[src/rtl/elevator_ctrl_n.sv]
`default_nettype none
// ============================================================================
// Module   : elevator_ctrl_n
// Purpose  : Single-car collective elevator controller with request lamps.
//            Define DOOR_HOLD_EN to add the door_hold input.
// Revision : 1.0
// ============================================================================
module elevator_ctrl_n #(
  parameter int NUM_FLOORS    = 4,
  parameter int TRAVEL_CYCLES = 13,
  parameter int DOOR_CYCLES   = 6,
  localparam int FW = ($clog2(NUM_FLOORS) > 1) ? $clog2(NUM_FLOORS) : 1
) (
  input  logic                  clk,
  input  logic                  rst_n,
`ifdef DOOR_HOLD_EN
  input  logic                  door_hold,
`endif
  input  logic [NUM_FLOORS-1:0] hall_up,
  input  logic [NUM_FLOORS-1:0] hall_dn,
  input  logic [NUM_FLOORS-1:0] car_call,
  output logic [NUM_FLOORS-1:0] up_led,
  output logic [NUM_FLOORS-1:0] dn_led,
  output logic [NUM_FLOORS-1:0] car_led,
  output logic                  opened,
  output logic [1:0]            direction,
  output logic [FW-1:0]         floor
);

  typedef enum logic [1:0] {
    S_IDLE    = 2'd0,
    S_MOVE_UP = 2'd1,
    S_MOVE_DN = 2'd2,
    S_OPEN    = 2'd3
  } state_t;

  localparam logic [NUM_FLOORS-1:0] c_up_valid    = {1'b0, {(NUM_FLOORS-1){1'b1}}};
  localparam logic [NUM_FLOORS-1:0] c_dn_valid    = {{(NUM_FLOORS-1){1'b1}}, 1'b0};
  localparam logic [NUM_FLOORS-1:0] c_one         = {{(NUM_FLOORS-1){1'b0}}, 1'b1};
  localparam logic [7:0]            c_travel_last = 8'(TRAVEL_CYCLES - 1);
  localparam logic [7:0]            c_door_last   = 8'(DOOR_CYCLES - 1);

  state_t     r_state;
  logic       r_dir_up;
  logic [7:0] r_tcnt;
  logic [7:0] r_dcnt;

  function automatic logic any_beyond(input logic [NUM_FLOORS-1:0] m,
                                      input logic [FW-1:0] f, input logic up);
    logic r;
    r = 1'b0;
    for (int i = 0; i < NUM_FLOORS; i++)
      if (up ? (i > int'(f)) : (i < int'(f))) r = r | m[i];
    return r;
  endfunction

  logic                  w_hold;
  logic [NUM_FLOORS-1:0] w_hup, w_hdn, w_press, w_pend, w_here, w_open_oh;
  logic [NUM_FLOORS-1:0] w_set_car, w_set_up, w_set_dn;
  logic [NUM_FLOORS-1:0] w_clr_car, w_clr_up, w_clr_dn;
  logic                  w_moving, w_arrive, w_stop, w_idle_open, w_enter_open;
  logic                  w_open_ahead, w_above_here, w_below_here, w_ahead_here;
  logic                  w_any_else, w_go_up;
  logic [FW-1:0]         w_next_floor, w_open_floor;

`ifdef DOOR_HOLD_EN
  assign w_hold = door_hold;
`else
  assign w_hold = 1'b0;
`endif

  assign w_hup    = hall_up & c_up_valid;
  assign w_hdn    = hall_dn & c_dn_valid;
  assign w_press  = car_call | w_hup | w_hdn;
  assign w_pend   = car_led | up_led | dn_led;
  assign w_here   = c_one << floor;

  assign w_moving     = (r_state == S_MOVE_UP) || (r_state == S_MOVE_DN);
  assign w_arrive     = w_moving && (r_tcnt == c_travel_last);
  assign w_next_floor = (r_state == S_MOVE_UP) ? floor + FW'(1) : floor - FW'(1);
  // End floors always stop because nothing can be pending beyond them.
  assign w_stop       = car_led[w_next_floor] |
                        (r_dir_up ? up_led[w_next_floor] : dn_led[w_next_floor]) |
                        ~any_beyond(w_pend, w_next_floor, r_dir_up);
  assign w_idle_open  = (r_state == S_IDLE) && (w_pend[floor] | w_press[floor]);
  assign w_enter_open = w_idle_open | (w_arrive & w_stop);
  assign w_open_floor = w_idle_open ? floor : w_next_floor;
  assign w_open_oh    = c_one << w_open_floor;
  assign w_open_ahead = any_beyond(w_pend, w_open_floor, r_dir_up);

  assign w_clr_car = w_enter_open ? w_open_oh : '0;
  assign w_clr_up  = (w_enter_open && (r_dir_up || !w_open_ahead)) ? w_open_oh : '0;
  assign w_clr_dn  = (w_enter_open && (!r_dir_up || !w_open_ahead)) ? w_open_oh : '0;

  assign w_above_here = any_beyond(w_pend, floor, 1'b1);
  assign w_below_here = any_beyond(w_pend, floor, 1'b0);
  assign w_ahead_here = r_dir_up ? w_above_here : w_below_here;
  assign w_any_else   = w_above_here | w_below_here;
  assign w_go_up      = (r_state == S_IDLE) ? w_above_here
                                            : (w_ahead_here ? r_dir_up : ~r_dir_up);

  always_comb begin
    w_set_car = car_call;
    w_set_up  = w_hup;
    w_set_dn  = w_hdn;
    case (r_state)
      S_IDLE: begin
        w_set_car = car_call & ~w_here;
        w_set_up  = w_hup & ~w_here;
        w_set_dn  = w_hdn & ~w_here;
      end
      S_OPEN: begin
        // The opposite-direction hall call at this floor still needs service later.
        w_set_car = car_call & ~w_here;
        if (r_dir_up) w_set_up = w_hup & ~w_here;
        else          w_set_dn = w_hdn & ~w_here;
      end
      default: ;
    endcase
  end

  always_ff @(posedge clk) begin
    if (!rst_n) begin
      r_state   <= S_IDLE;
      r_dir_up  <= 1'b1;
      r_tcnt    <= 8'd0;
      r_dcnt    <= 8'd0;
      floor     <= '0;
      up_led    <= '0;
      dn_led    <= '0;
      car_led   <= '0;
      opened    <= 1'b0;
      direction <= 2'b00;
    end else begin
      car_led <= (car_led | w_set_car) & ~w_clr_car;
      up_led  <= (up_led  | w_set_up)  & ~w_clr_up;
      dn_led  <= (dn_led  | w_set_dn)  & ~w_clr_dn;
      r_tcnt  <= (w_moving && !w_arrive) ? r_tcnt + 8'd1 : 8'd0;
      if (w_arrive) floor <= w_next_floor;

      if (w_enter_open) begin
        r_state   <= S_OPEN;
        opened    <= 1'b1;
        direction <= 2'b00;
        r_dcnt    <= 8'd0;
        if (!w_open_ahead) r_dir_up <= ~r_dir_up;
      end else begin
        case (r_state)
          S_IDLE: begin
            if (w_any_else) begin
              r_dir_up  <= w_go_up;
              r_state   <= w_go_up ? S_MOVE_UP : S_MOVE_DN;
              direction <= w_go_up ? 2'b10 : 2'b01;
            end
          end
          S_OPEN: begin
            if (w_hold) begin
              r_dcnt <= 8'd0;
            end else if (r_dcnt != c_door_last) begin
              r_dcnt <= r_dcnt + 8'd1;
            end else begin
              r_dcnt <= 8'd0;
              opened <= 1'b0;
              if (w_any_else) begin
                r_dir_up  <= w_go_up;
                r_state   <= w_go_up ? S_MOVE_UP : S_MOVE_DN;
                direction <= w_go_up ? 2'b10 : 2'b01;
              end else begin
                r_state   <= S_IDLE;
                direction <= 2'b00;
              end
            end
          end
          default: ;
        endcase
      end
    end
  end

endmodule
`default_nettype wire
[config.mk]
export PLATFORM = ihp-sg13g2
export DESIGN_NAME = elevator_ctrl_n
export DESIGN_NICKNAME = d
export VERILOG_FILES = /design/src/rtl/elevator_ctrl_n.sv
export SDC_FILE = /design/constraint.sdc
export NUM_CORES = 1
export LEC_CHECK = 0
export BUFFER_PORTS_ARGS = -buffer_cell sg13g2_buf_2
export CAP_MARGIN = 20
export CORE_MARGIN = 20
export CORE_UTILIZATION = 35
export DETAILED_ROUTE_END_ITERATION = 10
export GPL_ROUTABILITY_DRIVEN = 1
export MAX_ROUTING_LAYER = Metal4
export SYNTH_ARGS = -nofsm -noshare
export SYNTH_HDL_FRONTEND = slang
export SYNTH_SLANG_ARGS = --single-unit
[constraint.sdc]
create_clock -name clk -period 1.7 [get_ports clk]
set_clock_uncertainty 0.1 [all_clocks]
set_input_delay 0.255 -clock clk [delete_from_list [all_inputs] [get_ports clk]]
set_output_delay 0.255 -clock clk [all_outputs]
set_load 0.02 [all_outputs]
==> metrics.md, run 1 <==
| Metric | Value |
|---|---|
| Most frequent cells in the layout | `38 x buf_1, 36 x tiehi, 35 x a21oi_1` |
| Type of origin of the critical path | `register` |
| RSZ-0062 raised after global routing | `true` |
| Vias in the first global route | `2412` |
| Syn Inst Count | `305` |
| Syn_area_per_cell | `14.2 um2` |
| Max-fanout violation count | `0` |
| Post-DP HPWL | `7180 um` |
| Slew headroom | `87.5%` |
| Seq pwr share | `53.7%` |
| Hold Crit Class | `input pin to register` |
| GRT overflow | `0` |
| Final hold violation count | `0` |
| #FFs+latches synth | `36` |
| NumNets Final | `426` |
| N_taps | `0` |
| Fin crit share | `94.4%` |
| Number of I/O pins | `31` |
| Place WS | `-92.7 ps` |
| Clock Sink Count | `36` |
| Number of max-slew violations in the final report | `0` |
| I/O Buffers | `28` |
| Area Growth Syn to Fin | `21.9%` |
| Status | `finished clean` |
| Routed Antenna Nets | `0` |
| Layout cell share with drive strength beyond 1 | `14.0%` |
| Final Setup Violations | `0` |
| Switching share of power | `28.4%` |
| Reg clk slew, reported paths | `50 ps` |
| Num CTS Buffers | `9` |
| Die height | `151 um` |
| Drt first pass iters | `4` |
| Sequential area share after synthesis | `40.7%` |
| GRT Util Overall | `7.59%` |
| Internal power | `1.70 mW` |
| Power per Cell Area | `450 nW/um2` |
| CTS Root Cell | `buf_4` |
| Max cap viols | `0` |
| Crit path required time | `1700 ps` |
| Later-pin clock latency in the skew report | `230 ps` |
| Post-route setup TNS | `0 ps` |
| Worst Max-Slew Pin Slew | `314 ps` |
| Total number of H-tree levels | `3` |
| Number of core rows | `28` |
| Max Fclk | `623 MHz` |
| Netlist cell types | `32` |
| Initial Util | `36.9%` |
| Worst-path cell chain | `buf_2 -> nor4_2 -> a21oi_1 -> and2_2 -> a221oi_1 -> o21ai_1 -> buf_2 -> a21oi_1` |
| Die width | `151 um` |
| Design area | `5280 um2` |
| Clock Power Share | `17.5%` |
| Largest net degree at the start of global routing | `9` |
| Avg WL per Cell | `22.2 um` |
| Total number of vias | `2416` |
| Synth Warn # | `1` |
| DRC violations left | `0` |
| Min Tclk post-route | `1610 ps` |
| Crit path capture type | `register` |
| Initial antenna violation count | `0` |
| Psw | `0.674 mW` |
| Maximum vdd drop | `5.53 mV` |
| Full die area | `22900 um2` |
| Critical path class | `register to register` |
| DR vias/cell | `5.84` |
| Arrival @ worst endpoint | `1600 ps` |
| Logic pwr share | `28.8%` |
| First-pass GRT wire length | `14400 um` |
| Fin util | `45.0%` |
| Slowest CP cell | `dfrbpq_1` |
| Initial drt markers | `170` |
| Area after DPL | `4980 um2` |
| N_diodes | `0` |
| GPL Wtd Cong | `0.620` |
| Area of the core | `11700 um2` |
| Clock buffer depth | `2` |
| WL final | `9210 um` |
| CP peak stage delay | `210 ps` |
| Post-Syn Area | `4330 um2` |
| Most common cell after layout, fill and taps aside | `buf_1` |
| Worst-path fanout max | `6` |
| Leakage | `416 nW` |
| Final hold slack | `127 ps` |
| TritonCTS clock tree | `built` |
| Final setup margin | `94.4 ps` |
[state kept, by name (all words and copies together) (netlist names), 2 cells and up]
register,cells
r_state,2
dn_led,4
up_led,4
r_tcnt,8
direction,2
r_dcnt,8
car_led,4
floor,2
[worst max-delay path: cells and delay by family, from the launching register on]
family / cells / cell delay (ps)
DFF: 1 / 210
buffers and inverters: 2 / 270
and+or+nand+nor: 2 / 320
AOI/OAI and AO/OA: 4 / 590
[kinds of logic after synthesis]
kind of cell    after synthesis  share of synthesized area (%)
flops                        36                           40.7
simple gates                140                           28.4
mux                           3                           1.26
compound gates               75                           16.8
xor+xnor                     21                           7.04
buf+inv                      29                           5.65
other cells                   1                          0.168
[power by group through the flow]
| stage | logic [mW] | registers [mW] | clock network (mW) |
|---|---|---|---|
| floorplan | 0.425 | 1.29 | 0 |
| global placement | 0.634 | 1.29 | 0 |
| detailed placement | 0.637 | 1.29 | 0 |
| CTS | 0.653 | 1.27 | 0.439 |
| global route | 0.748 | 1.28 | 0.472 |
| finish | 0.685 | 1.27 | 0.416 |
[final timing paths]
path / startpoint / endpoint / slack (ps) / cells past startpoint
max: floor[1] / dn_led[1] / 90 / 8
min: hall_dn[3] / dn_led[3] / 130 / 3
max reg2reg: floor[1] / dn_led[1] / 90 / 8
min reg2reg: r_tcnt[0] / r_tcnt[0] / 200 / 1
[synth_stat cells, drive strengths merged]
cell / count / area share (%)
a21o: 5 / 1.5
a21oi: 36 / 7.5
a221oi: 3 / 1.0
a22oi: 7 / 1.8
and2: 10 / 2.1
and3: 4 / 1.2
and4: 1 / 0.34
buf: 13 / 3.6
dfrbpq: 36 / 41
inv: 16 / 2.0
mux2: 3 / 1.3
nand2: 34 / 5.7
nand2b: 2 / 0.42
nand3: 11 / 2.3
nand3b: 2 / 0.59
nand4: 10 / 2.5
nor2: 34 / 5.7
nor2b: 5 / 1.1
nor3: 13 / 2.9
nor4: 7 / 1.8
o21ai: 24 / 5.0
or2: 3 / 0.63
or3: 4 / 1.2
tiehi: 1 / 0.17
xnor2: 11 / 3.7
xor2: 10 / 3.4
[per-stage QoR]
step / total power, mW / instances
after floorplan: 1.72 / 340
after global placement: 1.92 / 392
after detailed placement: 1.92 / 392
after CTS: 2.37 / 406
after global routing: 2.50 / 414
final: 2.38 / 414
[layer usage]
metal	part of all wire, %	wire (um)	GRT usage [%]	vias up
Metal1	-	-	-	1267
Metal2	53	4900	14.1	1078
Metal3	43	3950	8.35	71
Metal4	4.0	366	0.0595	0
Metal5	0	0	-	-
[repair_timing]
action                     in CTS  in global routing
pin swaps                       1                 12
setup endpoints to repair      22                 22
gates resized for setup         2                 11
hold buffers                    0                  0
setup buffers                   1                  8
[layout make-up]
cell class / instances / area [um2]
inverter: 16 / 87.1
sequential: 36 / 1770
multi-input combinational: 239 / 2370
tie: 36 / 261
fill: 762 / 6460
clock inverter: 4 / 21.8
clock buffer: 9 / 131
timing repair buffer: 74 / 642
No activity file was read; power rests on OpenSTA's default activity.
==> inputs of run 2 (changes only) <==
- CORE_MARGIN: 20 -> 17
- CTS_BUF_LIST: default -> sg13g2_buf_8 sg13g2_buf_16
==> run 2 against run 1 <==
Against the previous run: maximum frequency increased by 0.46%; die area shrank 7.8%; total power up 9.5%; count of clock-buffer cells in the layout is the same; hold slack improved by 57 ps; combinational power is essentially flat; design area up 0.89%; largest cell class unchanged.
==> metrics.md, run 2 (same netlist as run 1, synthesis figures left out) <==
| Metric | Value |
|---|---|
| Switching share of power | `27.2%` |
| Leakage | `416 nW` |
| Register Area | `1770 um2` |
| Power per Cell Area | `488 nW/um2` |
| Post-Place Cells | `391` |
| Later-pin clock latency in the skew report | `170 ps` |
| GRT Util Overall | `8.71%` |
| CP peak stage delay | `180 ps` |
| Vias in the first global route | `2514` |
| Total number of vias | `2462` |
| Reg-to-reg endpoint | `r_state[0]` |
| DR top layer | `Metal4` |
| Fin crit share | `94.0%` |
| Worst-path cell chain | `nor2b_2 -> xnor2_1 -> buf_4 -> mux2_1 -> a221oi_1 -> buf_1 -> a21o_1 -> nand4_1 -> and3_1` |
| Place WS | `-58.2 ps` |
| Metal2 WL | `4840 um` |
| Fill cells | `750` |
| Crit path capture type | `register` |
| Metal3 WL | `3780 um` |
| Worst-path fanout max | `7` |
| Area after DPL | `4970 um2` |
| Drt first pass iters | `4` |
| Num CTS Buffers | `9` |
| Design area | `5330 um2` |
| Critical path class | `register to register` |
| Max-fanout violation count | `0` |
| First-pass GRT wire length | `15200 um` |
| Status | `finished clean` |
| Hold Crit Class | `input pin to register` |
| Full die area | `21100 um2` |
| Number of max-slew violations in the final report | `0` |
| Hold buffers post-CTS | `0` |
| Clock Sink Count | `36` |
| Min Tclk post-route | `1600 ps` |
| NumNets Final | `423` |
| Most frequent cells in the layout | `36 x tiehi, 36 x buf_1` |
| I/O Buffers | `28` |
| Die width | `145 um` |
| Avg WL per Cell | `22.3 um` |
| N_diodes | `0` |
| WL final | `9160 um` |
| WHS Path Cells | `3` |
| Post-DP HPWL | `7210 um` |
| Final hold violation count | `0` |
| Psw | `0.706 mW` |
| DR vias/cell | `5.99` |
| Maximum vdd drop | `4.76 mV` |
| Layout cell share with drive strength beyond 1 | `14.4%` |
| Final setup margin | `102 ps` |
| Reg2reg start | `r_state[0]` |
| Initial drt markers | `210` |
| Largest net degree at the start of global routing | `9` |
| Die height | `145 um` |
| Number of I/O pins | `31` |
| HP Start | `car_call[3]` |
| Largest registers | `r_dcnt (8), r_tcnt (8)` |
| GRT overflow | `0` |
| DRC violations left | `0` |
| Logic pwr share | `26.2%` |
| GPL Wtd Cong | `0.608` |
| Type of origin of the critical path | `register` |
| Clock Power Share | `24.5%` |
| Clock buffer depth | `2` |
| Max cap viols | `0` |
| Worst Max-Slew Pin Slew | `318 ps` |
| TritonCTS clock tree | `built` |
| Initial Util | `36.9%` |
| Total number of H-tree levels | `3` |
| Register-to-Register Path Depth | `9` |
| Area Growth Syn to Fin | `22.9%` |
| Slowest CP cell | `dfrbpq_2` |
| Final Setup Violations | `0` |
| Post-route insts no fill | `411` |
| Slew headroom | `87.3%` |
| Area of the multi-input gates | `2380 um2` |
| Reg2reg setup slack | `100 ps` |
| Crit path required time | `1660 ps` |
| Seq pwr share | `49.2%` |
| Area of the core | `11700 um2` |
| Endpoint of the worst hold path | `car_led[3]` |
| Arrival @ worst endpoint | `1560 ps` |
| Number of core rows | `28` |
| Max Fclk | `626 MHz` |
| Post-route setup TNS | `0 ps` |
| Initial antenna violation count | `0` |
| Internal power | `1.89 mW` |
| N_taps | `0` |
| Routed Antenna Nets | `0` |
| Reg clk slew, reported paths | `30 ps` |
| RSZ-0062 raised after global routing | `true` |
| Wire length on Metal4 | `540 um` |
| CTS Root Cell | `buf_8` |
-- run 2: cell types whose count changed in the layout (fill, tap and decap cells not counted), moves of 2 or more --
cell,before,now
buf_8,2,9
a21oi_1,35,33
buf_1,38,36
a21oi_2,1,3
buf_4,11,4
-- run 2: worst max-delay path, delay by kind of cell (launching register included) --
family,cells,cell delay [ps]
AND/OR/NAND/NOR,3,390
flip-flops,1,180
XOR/XNOR,1,110
multiplexers,1,160
buffers and inverters,2,260
AO/OA/AOI/OAI,2,290
-- run 2: area by class of cell --
| class | instances | area share, % |
|---|---|---|
| Multi-Input combinational cell | 239 | 44.6 |
| Sequential cell | 36 | 33.2 |
| Timing Repair Buffer | 71 | 11.3 |
| Tie cell | 36 | 4.90 |
| Clock buffer | 9 | 3.99 |
| Inverter | 16 | 1.63 |
| Clock inverter | 4 | 0.409 |
-- run 2: what timing repair did --
| action | 4_1_cts | 5_1_grt |
|---|---|---|
| endpoints found under the setup margin | 20 | 25 |
| pin swaps | 1 | 15 |
| gates resized for setup | 0 | 14 |
| setup buffers | 2 | 5 |
-- run 2: stage by stage --
| stage | hold WS (ps) | utilization (%) | power, mW |
|---|---|---|---|
| floorplan | 169 | - | 1.72 |
| global placement | 190 | 42.3 | 1.92 |
| detailed placement | 194 | 42.3 | 1.92 |
| CTS | 162 | 44.5 | 2.58 |
| global route | 181 | 45.4 | 2.73 |
| finish | 184 | 45.4 | 2.60 |
-- run 2: power by group through the flow --
stage | logic, mW | registers [mW] | clock network, mW
after global placement | 0.634 | 1.29 | 0
after CTS | 0.643 | 1.28 | 0.654
after global routing | 0.758 | 1.29 | 0.689
after detailed placement | 0.635 | 1.29 | 0
after floorplan | 0.425 | 1.29 | 0
final | 0.682 | 1.28 | 0.638
-- run 2: worst max-delay path by stage --
stage	startpoint	to	slack, ps	cells past startpoint
after floorplan	r_state[0]	r_dcnt[1]	0.3	10
after global placement	r_state[0]	r_dcnt[1]	-40	8
after detailed placement	r_state[0]	r_dcnt[1]	-60	8
after CTS	floor[1]	r_state[1]	30	8
after global routing	r_state[0]	up_led[2]	-40	9
final	r_state[0]	r_state[0]	100	9
-- run 2: routing by layer --
| layer | GRT usage, % | up-vias |
|---|---|---|
| Metal3 | 9.27 | 101 |
| Metal2 | 16.2 | 1091 |
| Metal1 | - | 1270 |
| Metal5 | - | - |
| Metal4 | 0.435 | 0 |
